--- src/rtl/multicycle_controller.sv ---
// Multicycle RV32I control unit: sequences fetch/decode/execute/memory/writeback
// over a shared ALU and memory port, traps illegal encodings, counts retirements.
module multicycle_controller #(
  parameter bit          EXT_BRANCH = 1'b1,
  parameter bit          EXT_ALU    = 1'b1,
  parameter int unsigned CNT_WIDTH  = 32
) (
  input  logic                 clk,
  input  logic                 rst_n,
  input  logic [31:0]          Instr,
  input  logic                 Zero,
  input  logic                 Negative,
  input  logic                 Overflow,
  input  logic                 Carry,
  input  logic                 MemReady,
  output logic                 PCWrite,
  output logic                 IRWrite,
  output logic                 RegWrite,
  output logic                 MemWrite,
  output logic                 MemReq,
  output logic                 AdrSrc,
  output logic [1:0]           ResultSrc,
  output logic [1:0]           ALUSrcA,
  output logic [1:0]           ALUSrcB,
  output logic [2:0]           ImmSrc,
  output logic [3:0]           ALUControl,
  output logic                 Illegal,
  output logic [CNT_WIDTH-1:0] InstRet
);

  localparam int unsigned OPW = 7;
  localparam int unsigned ALUW = 4;
  localparam int unsigned IMMW = 3;

  localparam logic [OPW-1:0] OP_LOAD   = 7'b0000011;
  localparam logic [OPW-1:0] OP_STORE  = 7'b0100011;
  localparam logic [OPW-1:0] OP_R      = 7'b0110011;
  localparam logic [OPW-1:0] OP_I      = 7'b0010011;
  localparam logic [OPW-1:0] OP_BRANCH = 7'b1100011;
  localparam logic [OPW-1:0] OP_JAL    = 7'b1101111;
  localparam logic [OPW-1:0] OP_JALR   = 7'b1100111;
  localparam logic [OPW-1:0] OP_LUI    = 7'b0110111;
  localparam logic [OPW-1:0] OP_AUIPC  = 7'b0010111;

  localparam logic [ALUW-1:0] ALU_ADD  = 4'b0000;
  localparam logic [ALUW-1:0] ALU_SUB  = 4'b0001;
  localparam logic [ALUW-1:0] ALU_AND  = 4'b0010;
  localparam logic [ALUW-1:0] ALU_OR   = 4'b0011;
  localparam logic [ALUW-1:0] ALU_XOR  = 4'b0100;
  localparam logic [ALUW-1:0] ALU_SLL  = 4'b0101;
  localparam logic [ALUW-1:0] ALU_SRL  = 4'b0110;
  localparam logic [ALUW-1:0] ALU_SRA  = 4'b0111;
  localparam logic [ALUW-1:0] ALU_SLT  = 4'b1000;
  localparam logic [ALUW-1:0] ALU_SLTU = 4'b1001;

  localparam logic [IMMW-1:0] IMM_I = 3'b000;
  localparam logic [IMMW-1:0] IMM_S = 3'b001;
  localparam logic [IMMW-1:0] IMM_B = 3'b010;
  localparam logic [IMMW-1:0] IMM_J = 3'b011;
  localparam logic [IMMW-1:0] IMM_U = 3'b100;

  typedef enum logic [3:0] {
    S_FETCH, S_DECODE, S_MEMADR, S_MEMREAD, S_MEMWRITE, S_MEMWB, S_EXECR,
    S_EXECI, S_ALUWB, S_BRANCH, S_JAL, S_JALR, S_LUI, S_TRAP
  } state_t;

  state_t               r_state;
  state_t               w_next;
  state_t               w_dec_state;
  logic [CNT_WIDTH-1:0] r_instret;
  logic [OPW-1:0]       w_opcode;
  logic [2:0]           w_funct3;
  logic [6:0]           w_funct7;
  logic                 w_alu_f3_ok;
  logic                 w_r_legal;
  logic                 w_br_legal;
  logic                 w_taken;
  logic [ALUW-1:0]      w_alu_op;
  logic [IMMW-1:0]      w_imm_src;
  logic                 w_pc_we;
  logic                 w_ir_we;
  logic                 w_reg_we;
  logic                 w_mem_we;
  logic                 w_mem_req;
  logic                 w_unused_fields;

  assign w_opcode        = Instr[6:0];
  assign w_funct3        = Instr[14:12];
  assign w_funct7        = Instr[31:25];
  assign w_unused_fields = ^Instr[24:7];

  // Instruction legality and DECODE successor
  always_comb begin
    w_alu_f3_ok = EXT_ALU || !(w_funct3 inside {3'b001, 3'b011, 3'b100, 3'b101});
    w_r_legal   = w_alu_f3_ok &&
                  ((w_funct7 == 7'b0000000) ||
                   ((w_funct7 == 7'b0100000) && ((w_funct3 == 3'b000) || (w_funct3 == 3'b101))));
    w_br_legal  = (w_funct3 == 3'b000) ||
                  (EXT_BRANCH && (w_funct3 inside {3'b001, 3'b100, 3'b101, 3'b110, 3'b111}));
    w_dec_state = S_TRAP;
    case (w_opcode)
      OP_LOAD, OP_STORE: w_dec_state = (w_funct3 == 3'b010) ? S_MEMADR : S_TRAP;
      OP_R:              w_dec_state = w_r_legal ? S_EXECR : S_TRAP;
      OP_I:              w_dec_state = w_alu_f3_ok ? S_EXECI : S_TRAP;
      OP_BRANCH:         w_dec_state = w_br_legal ? S_BRANCH : S_TRAP;
      OP_JAL:            w_dec_state = S_JAL;
      OP_JALR:           w_dec_state = (w_funct3 == 3'b000) ? S_JALR : S_TRAP;
      OP_LUI:            w_dec_state = S_LUI;
      OP_AUIPC:          w_dec_state = S_ALUWB;
      default:           w_dec_state = S_TRAP;
    endcase
  end

  // ALU operation, branch condition and immediate format
  always_comb begin
    w_alu_op = ALU_ADD;
    case (w_funct3)
      3'b000:  w_alu_op = ((w_opcode == OP_R) && w_funct7[5]) ? ALU_SUB : ALU_ADD;
      3'b001:  w_alu_op = ALU_SLL;
      3'b010:  w_alu_op = ALU_SLT;
      3'b011:  w_alu_op = ALU_SLTU;
      3'b100:  w_alu_op = ALU_XOR;
      3'b101:  w_alu_op = w_funct7[5] ? ALU_SRA : ALU_SRL;
      3'b110:  w_alu_op = ALU_OR;
      default: w_alu_op = ALU_AND;
    endcase

    case (w_funct3)
      3'b000:  w_taken = Zero;
      3'b001:  w_taken = !Zero;
      3'b100:  w_taken = Negative ^ Overflow;
      3'b101:  w_taken = !(Negative ^ Overflow);
      3'b110:  w_taken = !Carry;
      3'b111:  w_taken = Carry;
      default: w_taken = 1'b0;
    endcase

    case (w_opcode)
      OP_STORE:          w_imm_src = IMM_S;
      OP_BRANCH:         w_imm_src = IMM_B;
      OP_JAL:            w_imm_src = IMM_J;
      OP_LUI, OP_AUIPC:  w_imm_src = IMM_U;
      default:           w_imm_src = IMM_I;
    endcase
  end

  always_ff @(posedge clk or negedge rst_n) begin
    if (!rst_n) r_state <= S_FETCH;
    else        r_state <= w_next;
  end

  // Next state and datapath controls
  always_comb begin
    w_next     = r_state;
    w_pc_we    = 1'b0;
    w_ir_we    = 1'b0;
    w_reg_we   = 1'b0;
    w_mem_we   = 1'b0;
    w_mem_req  = 1'b0;
    AdrSrc     = 1'b0;
    ResultSrc  = 2'b00;
    ALUSrcA    = 2'b00;
    ALUSrcB    = 2'b00;
    ImmSrc     = w_imm_src;
    ALUControl = ALU_ADD;
    case (r_state)
      S_FETCH: begin
        w_mem_req = 1'b1;
        if (MemReady) begin
          w_ir_we   = 1'b1;
          w_pc_we   = 1'b1;
          ResultSrc = 2'b10;
          ALUSrcB   = 2'b10;
          w_next    = S_DECODE;
        end
      end
      S_DECODE: begin
        ALUSrcA = 2'b01;
        ALUSrcB = 2'b01;
        w_next  = w_dec_state;
      end
      S_MEMADR: begin
        ALUSrcA = 2'b10;
        ALUSrcB = 2'b01;
        w_next  = w_opcode[5] ? S_MEMWRITE : S_MEMREAD;
      end
      S_MEMREAD: begin
        w_mem_req = 1'b1;
        AdrSrc    = 1'b1;
        if (MemReady) w_next = S_MEMWB;
      end
      S_MEMWRITE: begin
        w_mem_req = 1'b1;
        w_mem_we  = 1'b1;
        AdrSrc    = 1'b1;
        if (MemReady) w_next = S_FETCH;
      end
      S_MEMWB: begin
        ResultSrc = 2'b01;
        w_reg_we  = 1'b1;
        w_next    = S_FETCH;
      end
      S_EXECR: begin
        ALUSrcA    = 2'b10;
        ALUControl = w_alu_op;
        w_next     = S_ALUWB;
      end
      S_EXECI: begin
        ALUSrcA    = 2'b10;
        ALUSrcB    = 2'b01;
        ALUControl = w_alu_op;
        w_next     = S_ALUWB;
      end
      S_ALUWB: begin
        w_reg_we = 1'b1;
        w_next   = S_FETCH;
      end
      S_BRANCH: begin
        ALUSrcA    = 2'b10;
        ALUControl = ALU_SUB;
        w_pc_we    = w_taken;
        w_next     = S_FETCH;
      end
      S_JAL: begin
        ALUSrcA = 2'b01;
        ALUSrcB = 2'b10;
        w_pc_we = 1'b1;
        w_next  = S_ALUWB;
      end
      S_JALR: begin
        ALUSrcA = 2'b10;
        ALUSrcB = 2'b01;
        ImmSrc  = IMM_I;
        w_next  = S_JAL;
      end
      S_LUI: begin
        ALUSrcA = 2'b11;
        ALUSrcB = 2'b01;
        ImmSrc  = IMM_U;
        w_next  = S_ALUWB;
      end
      S_TRAP:  w_next = S_TRAP;
      default: w_next = S_FETCH;
    endcase
  end

  // Enables are forced low for the whole reset interval, not just after the edge
  assign PCWrite  = w_pc_we & rst_n;
  assign IRWrite  = w_ir_we & rst_n;
  assign RegWrite = w_reg_we & rst_n;
  assign MemWrite = w_mem_we & rst_n;
  assign MemReq   = w_mem_req & rst_n;
  assign Illegal  = (r_state == S_TRAP);

  always_ff @(posedge clk or negedge rst_n) begin
    if (!rst_n)                                     r_instret <= '0;
    else if ((r_state != S_FETCH) && (w_next == S_FETCH)) r_instret <= r_instret + CNT_WIDTH'(1);
  end

  assign InstRet = r_instret;

endmodule

--- config.mk ---
export PLATFORM = ihp-sg13g2
export DESIGN_NAME = multicycle_controller
export DESIGN_NICKNAME = d
export VERILOG_FILES = /design/src/rtl/multicycle_controller.sv
export SDC_FILE = /design/constraint.sdc
export NUM_CORES = 1
export LEC_CHECK = 0
export BUFFER_PORTS_ARGS = -buffer_cell sg13g2_buf_2
export CORE_ASPECT_RATIO = 0.6
export CORE_MARGIN = 18
export CORE_UTILIZATION = 56
export CTS_BUF_LIST = sg13g2_buf_16
export CTS_CLUSTER_SIZE = 7
export DETAILED_ROUTE_END_ITERATION = 10
export PLACE_DENSITY_LB_ADDON = 0.3
export SYNTH_ARGS = -nofsm -noshare
export SYNTH_HDL_FRONTEND = slang
export SYNTH_SLANG_ARGS = --single-unit
--- constraint.sdc ---
create_clock -name clk -period 2.5 [get_ports clk]
set_input_delay 0.5 -clock clk [delete_from_list [all_inputs] [get_ports clk]]
set_output_delay 0.5 -clock clk [all_outputs]
set_load 0.02 [all_outputs]
; After elaboration in Yosys (flattened, before gate mapping)
; Cells that the tools add are included.
[totals]
ff_bits = 36
inputBits = 39
word_cells = 92
[classes]
add_sub_neg = 1
eq_ne = 30
n_mux = 28
bitwise_logic = 6
reduce_logical = 25
[ops]
columns = op, n
row1 = $pmux W4 S8, 2
row2 = $add A32 B1 Y32 const B, 1
row3 = $eq A7 B6 Y1 const B, 4
row4 = $pmux W4 S7, 1
row5 = $eq A4 B4 Y1 const B, 6
row6 = $eq A7 B7 Y1 const B, 3
row7 = $mux W4, 5
row8 = $eq A4 B3 Y1 const B, 4
row9 = $eq A7 B5 Y1 const B, 2
row10 = $eq A3 B3 Y1 const B, 4
row11 = $pmux W2 S3, 2
row12 = $pmux W3 S4, 1
row13 = $reduce_or A2 Y1, 6
row14 = $reduce_or A5 Y1, 2
row15 = $mux W3, 3
row16 = $eq A4 B2 Y1 const B, 2
row17 = $logic_not A4 Y1, 2
row18 = $mux W1, 8
row19 = $pmux W4 S2, 1
row20 = $eq A7 B2 Y1 const B, 1
row21 = $logic_not A7 Y1, 1
row22 = $eq A3 B2 Y1 const B, 2
row23 = $pmux W1 S6, 1
row24 = $pmux W3 S2, 1
row25 = 15 further kinds, 25

; Logic depth before layout (Yosys ltp)
; Gate-level depths: netlist of run 1.
[logic_depth]
word_depth = 9
mapped_depth = 8
depth_no_buf = 6

; Least setup slack after synthesis of run 1
; OpenSTA, ideal clock, no wires.
[synth_timing]
kind = in2out
from = input port Instr[14]
to = output port PCWrite
arrival_ns = 1.188
required_ns = 2.000
setup_slack_ns = 0.812
cell_stages = 6
n_path_buf = 1
cell_sequence = buf_2 -> mux2_1 -> xnor2_1 -> o21ai_1 -> a21oi_1 -> nor2_1
[synth_via]
elab_chain_cells = 4
[synth_lines]
columns = item, line_no
row1 = start: declaration, 10  ; input logic [31:0] Instr,
row2 = $eq A3 B3 Y1 (tied with other cells), 128  ; case (w_funct3)
row3 = $pmux W1 S6 (*), 128
row4 = $pmux W1 S3 (*), 166  ; case (r_state)
row5 = $and A1 B1 Y1 (*), 248  ; assign PCWrite = w_pc_we & rst_n;
row6 = end: declaration, 16  ; output logic PCWrite,
; Every way passes the cells marked *; elsewhere a longest branch is shown, timed or not.

; Worst setup path in the final report of run 1
[layout_timing]
from = input port Instr[3]
to = output port ALUControl[0]
[layout_via]
elab_chain_cells = 5
[layout_lines]
columns = item, line_no
row1 = $eq A7 B6 Y1, 118  ; 3'b000: w_alu_op = ((w_opcode == OP_R) && w_funct7[5]) ? ALU_SUB : ALU_ADD;
row2 = $logic_and A1 B1 Y1, 118
row3 = $mux W1, 118
row4 = $pmux W4 S7, 117  ; case (w_funct3)
row5 = $pmux W4 S2, 166
row6 = end: declaration, 26  ; output logic [3:0] ALUControl,
; No other way between the ends.

==> flow_metrics.tcl, run 1 <==
set metrics [dict create \
    layout.nets 413 \
    hold_slack_ps 285 \
    drv_slew 0 \
    period_needed_ps 1980 \
    synthFlopType "dfrbpq_1" \
    min_from "InstRet[23]$_DFFE_PN0P_" \
    routed_wl_um 9210 \
    synth.area.top_cells "dfrbpq_1 (42%), xnor2_1 (11%), nand3_1 (4.1%)" \
    antenna_cells 0 \
    ys_types 29 \
    endpoint_kind "output port" \
    crit_arrival_ps 1480 \
    finClkSkew_ps 1.36 \
    ant_nets 0 \
    clkPwrFrac 0.322 \
    grt_pass1_wl_um 14800 \
    syn_area_mm2 0.00423 \
    seq_power_share 0.416 \
    setup-violations-final 0 \
    min_path_type "flop to flop" \
    cp_data_required_time_ps 2000 \
    p_per_area_mw_per_mm2 415 \
    vias 2250 \
    hold_viol_final 0 \
    antenna_found_initial 0 \
    synth_top_area_frac 0.417 \
    status "completed" \
    ys_seq_area_frac 0.417 \
    grt-ovfl-total 0 \
    internal_power_mw 1.63 \
    clkTransAtPathRegs_ps 20 \
    drv_fanout 0 \
    crit_path_start_kind "input pin" \
    gp_congestion 0.490 \
    cts_resized 0 \
    dp_hpwl_um 7330 \
    p_comb_frac 0.262 \
    slew_headroom 0.829 \
    die_x_um 148 \
    clockBufferDepth 2 \
    yosysTopAreaCell "dfrbpq_1" \
    layout-drive-gt1-share 0.234 \
    mostFrequentLayoutCells "buf_2 (75), dfrbpq_1 (36), xnor2_1 (31)" \
    switching_power_uw 599 \
    p_leak_nw 150 \
    r2r_cells 9 \
    grt_usage 0.0840 \
    root_buffer "buf_16" \
    rows 17 \
    cts_hold_buf 0 \
    avgSynthCellArea_um2 15.2 \
    grt_max_degree 9 \
    max_freq_ghz 0.506 \
    synth_seq_cells 36 \
    cts_buffers 9 \
    h-tree-depth 3 \
    first_pass_iters 4 \
    nFillCells 322 \
    drv_cap 0 \
    startpoint "Instr[3]" \
    worstReg2RegStart "r_state[0]$_DFF_PN0_" \
    area_growth_pct 27.1 \
    drc_errors 0 \
    critical_path_class "input pin to output port" \
    core_mm2 0.00719 \
    cp_max_fo 6 \
    holdPathStages 1 \
    clock_sinks 36 \
    port_buffers 75 \
    p_sw_frac 0.269 \
    floorplan.die_area_mm2 0.0153 \
    routed_via_density 5.98 \
    cts_setup_buffers 0 \
    tritoncts "done" \
    fin_setup_tns_ps 0 \
    grt_pass1_vias 2367 \
    initial_utilization 0.588 \
    layout_commonest_cell "buf_2" \
    min_period_over_period 0.791 \
    synth_fp_nets 318 \
    ir_drop_mv 3.89 \
    rsz0062_at_grt "no" \
    drt_iter0_drc 171 \
    nWellTaps 0 \
    io_pins 91 \
    die_h_um 103 \
    clock_latency_ps 160 \
    tightest_slew_ps 430 \
    ys_warn_count 1 \
    syn_inst 279 \
    wl_per_cell_um 24.5 \
]
-- cells in the mapped netlist (all sizes together), types with 2 or more instances --
cell,count
o21ai,17
a21oi,14
nor4,6
dfrbpq,36
and3,5
nand2,20
and4,6
mux2,3
nand4,10
a21o,2
nor2b,7
nor2,23
nor3,17
buf,14
nand3,19
and2,15
nand2b,10
xnor2,31
inv,8
xor2,9
a22oi,4
-- stage by stage --
stage	util	worst slack (ps)	area [µm²]	total power, mW	cells
floorplan	-	812	4230	1.30	279
global placement	0.688	557	4940	1.49	363
detailed placement	0.688	527	4940	1.51	363
CTS	0.748	554	5370	2.23	376
global route	0.748	385	5370	2.33	376
finish	0.748	522	5370	2.23	376
-- power groups by stage --
stage	Sequential [mW]	Combinational (mW)	Clock [mW]
after detailed placement	0.933	0.578	0
after global routing	0.936	0.647	0.751
final	0.927	0.584	0.718
after CTS	0.928	0.583	0.722
after floorplan	0.944	0.357	0
after global placement	0.930	0.562	0
-- kinds of logic (layout without fill, tap and decap cells) --
kind of cell,Yosys count,after routing,share of synthesized area
flops,36,36,0.417
simple gates,141,141,0.309
mux,3,3,0.0129
compound gates,37,37,0.0828
buf+inv,22,119,0.0412
xor+xnor,40,40,0.137
-- area by class of cell --
class	instances	area (µm²)	area share
Timing Repair Buffer	98	847	0.158
Clock inverter	4	21.8	0.00405
Clock buffer	9	408	0.0760
Sequential cell	36	1760	0.328
Multi-Input combinational cell	221	2290	0.426
Inverter	8	43.5	0.00810
-- path summary, 6_finish.rpt --
path | end | slack, ps
setup / recovery | ALUControl[0] | 520
hold / removal | InstRet[23]$_DFFE_PN0P_ | 280
setup reg to reg | InstRet[2]$_DFFE_PN0P_ | 680
hold reg to reg | InstRet[23]$_DFFE_PN0P_ | 280
max in group asynchronous | InstRet[13]$_DFFE_PN0P_ | 1160
min in group asynchronous | InstRet[7]$_DFFE_PN0P_ | 590
-- flip-flops by register name, indices dropped and copies added (netlist names) --
signal and count:
InstRet 32, r_state 4
-- routing by layer --
metal   up-vias  GRT usage  routed length (µm)
Metal1     1182          -                   -
Metal2     1020      0.202                4760
Metal3       48      0.141                4270
Metal4        0          0                 176
Metal5        -          0                   0
-- critical path, stage by stage --
cell	delay [ps]
buf_2	90
nand3b_1	210
nor4_1	250
a21oi_1	120
nor2_1	70
nor2_1	50
o21ai_1	80
buf_2	120
(Power assumes the default switching activity.)
==> run 2: changes to the inputs <==
--- a/config.mk
+++ b/config.mk
@@ -5,10 +5,11 @@
 export SDC_FILE = /design/constraint.sdc
 export NUM_CORES = 1
 export LEC_CHECK = 0
+export ABC_AREA = 1
 export BUFFER_PORTS_ARGS = -buffer_cell sg13g2_buf_2
 export CORE_ASPECT_RATIO = 0.6
 export CORE_MARGIN = 18
-export CORE_UTILIZATION = 56
+export CORE_UTILIZATION = 46
 export CTS_BUF_LIST = sg13g2_buf_16
 export CTS_CLUSTER_SIZE = 7
 export DETAILED_ROUTE_END_ITERATION = 10
==> constraint.sdc (replaced) <==
create_clock -name clk -period 1.7 [get_ports clk]
set_input_delay 0.34 -clock clk [delete_from_list [all_inputs] [get_ports clk]]
set_output_delay 0.34 -clock clk [all_outputs]
set_load 0.02 [all_outputs]
==> run 2 against run 1 <==
Non-clock buffer count grew 118. Largest cell class unchanged. The flow now finishes with violations (setup timing). Flip-flop and latch count is the same. Clock skew grew 2.8 ps. Total power grew 64%. Largest power group unchanged.
==> flow_metrics.tcl, run 2 <==
set metrics [dict create \
    grt_usage 0.0866 \
    layout.nets 544 \
    rr_endpoint "InstRet[30]$_DFFE_PN0P_" \
    hold_viol_final 0 \
    ys_top_cells_by_count "inv_1 (43), nand2_1 (38), nor2_1 (38)" \
    holdPathStages 1 \
    endpoint_kind "flop" \
    grt-ovfl-total 0 \
    critical_path_class "input pin to flop" \
    synth_top_area_frac 0.445 \
    floorplan.die_area_mm2 0.0168 \
    worstReg2RegStart "r_state[1]$_DFF_PN0_" \
    initial_utilization 0.487 \
    clockBufferDepth 2 \
    drt_iter0_drc 293 \
    finClkSkew_ps 4.16 \
    layout_commonest_cell "buf_1" \
    grt_pass1_wl_um 16400 \
    synth_seq_cells 36 \
    drv_cap 0 \
    h-tree-depth 3 \
    tritoncts "done" \
    min_from "InstRet[31]$_DFFE_PN0P_" \
    routed_via_density 5.47 \
    io_pins 91 \
    ys_seq_area_frac 0.445 \
    reg2reg_slack_ps -580 \
    cts_hold_buf 0 \
    layout-drive-gt1-share 0.306 \
    min_period_over_period 1.41 \
    status "finished, violations left" \
    total_power_mw 3.65 \
    dp_hpwl_um 8220 \
    ant_nets 0 \
    cts_buffers 9 \
    cp_data_required_time_ps 1730 \
    route.metal4.wl_um 1060 \
    clock_sinks 36 \
    synth_fp_nets 318 \
    synth_most_common_cell "inv_1" \
    syn_area_mm2 0.00396 \
    clock_latency_ps 160 \
    ir_drop_mv 9.73 \
    ys_warn_count 1 \
    drv_slew 0 \
    grt_pass1_vias 2680 \
    nWellTaps 0 \
    gp_congestion 0.494 \
    hold_slack_ps 285 \
    area_growth_pct 63.4 \
    vias 2772 \
    drc_errors 0 \
    ys_types 25 \
    grt_max_degree 9 \
    synthFlopType "dfrbpq_1" \
    cp_max_fo 4 \
    rows 18 \
    crit_arrival_ps 2420 \
    max_freq_ghz 0.417 \
    p_leak_nw 163 \
    crit_path_start_kind "input pin" \
    drv_fanout 0 \
    synth.area.top_cells "dfrbpq_1 (45%), xnor2_1 (9.2%), nand2_1 (7.0%)" \
    first_pass_iters 4 \
    whs_endpoint "InstRet[31]$_DFFE_PN0P_" \
    nFillCells 319 \
    rsz0062_at_grt "yes" \
    avgSynthCellArea_um2 14.2 \
    antenna_cells 0 \
    die_h_um 108 \
    p_per_area_mw_per_mm2 564 \
    violations "setup timing" \
    period_needed_ps 2400 \
    clkTransAtPathRegs_ps 20 \
    antenna_found_initial 0 \
    yosysTopAreaCell "dfrbpq_1" \
    syn_inst 279 \
    slew_headroom 0.887 \
    fin_setup_tns_ps -6350 \
    setup_slack_ps -696 \
    dr_wl_metal3_um 5190 \
    die_x_um 156 \
    wl_per_cell_um 25.0 \
    routed_wl_um 12700 \
    r2r_cells 16 \
    drt-metal2-wl_um 6420 \
    root_buffer "buf_16" \
    tightest_slew_ps 283 \
    min_path_type "flop to flop" \
    core_mm2 0.00813 \
    largest_reg_flops 32 \
    mostFrequentLayoutCells "buf_1 (125), buf_2 (82), inv_1 (43)" \
    setup-violations-final 17 \
    port_buffers 75 \
]
-- run 2: layout make-up --
class / count / area, µm² / share of cell area
Timing Repair Buffer: 216 / 1920 / 0.296
Clock buffer: 9 / 408 / 0.0630
Clock inverter: 4 / 21.8 / 0.00336
Multi-Input combinational cell: 197 / 2080 / 0.322
Inverter: 45 / 278 / 0.0429
Sequential cell: 36 / 1760 / 0.272
-- run 2: power breakdown --
group,switching (mW),total [mW],internal [mW]
Combinational,0.680,1.22,0.544
Sequential,0.0502,1.34,1.29
Clock,0.306,1.08,0.775
Total,1.04,3.65,2.61
-- run 2: repair_timing --
item	CTS	global route
setup buffers	30	34
setup endpoints to repair	18	31
resized for setup	23	46
pin swaps	5	28
-- run 2: how the worst max path moves through the flow --
stage	cells past startpoint	to	startpoint	slack, ps
6_report	27	r_state[0]$_DFF_PN0_	Instr[12]	-700
5_1_grt	15	InstRet[30]$_DFFE_PN0P_	Instr[4]	-790
4_1_cts	19	InstRet[30]$_DFFE_PN0P_	Instr[0]	-270
3_5_place_dp	19	InstRet[28]$_DFFE_PN0P_	Instr[0]	-510
3_3_place_gp	17	InstRet[30]$_DFFE_PN0P_	Instr[6]	-440
2_1_floorplan	18	InstRet[30]$_DFFE_PN0P_	Instr[5]	-400
-- run 2: logic make-up after synthesis --
family	after synthesis	share of synthesized area
xor gates and xnor gates	31	0.114
buffers and inverters	46	0.0646
and+or+nand+nor	145	0.324
DFF	36	0.445
AOI/OAI and AO/OA	21	0.0531
-- run 2: routing by layer --
metal | track usage | vias to the layer above | part of all wire
Metal5 | 0 | - | 0.00071
Metal4 | 0 | 2 | 0.084
Metal3 | 0.143 | 152 | 0.41
Metal2 | 0.214 | 1231 | 0.51
Metal1 | - | 1387 | -
-- run 2: stage by stage --
step | utilization | std cells | worst slack, ps | area [µm²]
after floorplan | - | 279 | -405 | 3970
after global placement | 0.659 | 451 | -438 | 5360
after detailed placement | 0.659 | 451 | -512 | 5360
after CTS | 0.753 | 493 | -270 | 6120
after global routing | 0.796 | 507 | -795 | 6480
final | 0.796 | 507 | -696 | 6480
-- run 2: worst max-delay path, cell delays in order --
cell and delay, ps:
buf_2 80, nor2_2 70, nand2_2 70, nand3_1 80, buf_1 100, buf_1 80
buf_1 70, buf_1 60, buf_1 60, buf_1 70, buf_1 70, buf_1 70
buf_1 70, buf_1 80, buf_1 70, buf_1 70, buf_1 70, buf_1 80
buf_1 90, buf_1 90, buf_1 80, buf_1 80, buf_1 70, nand2_1 50
a22oi_1 90, a21o_1 130, nand4_1 90
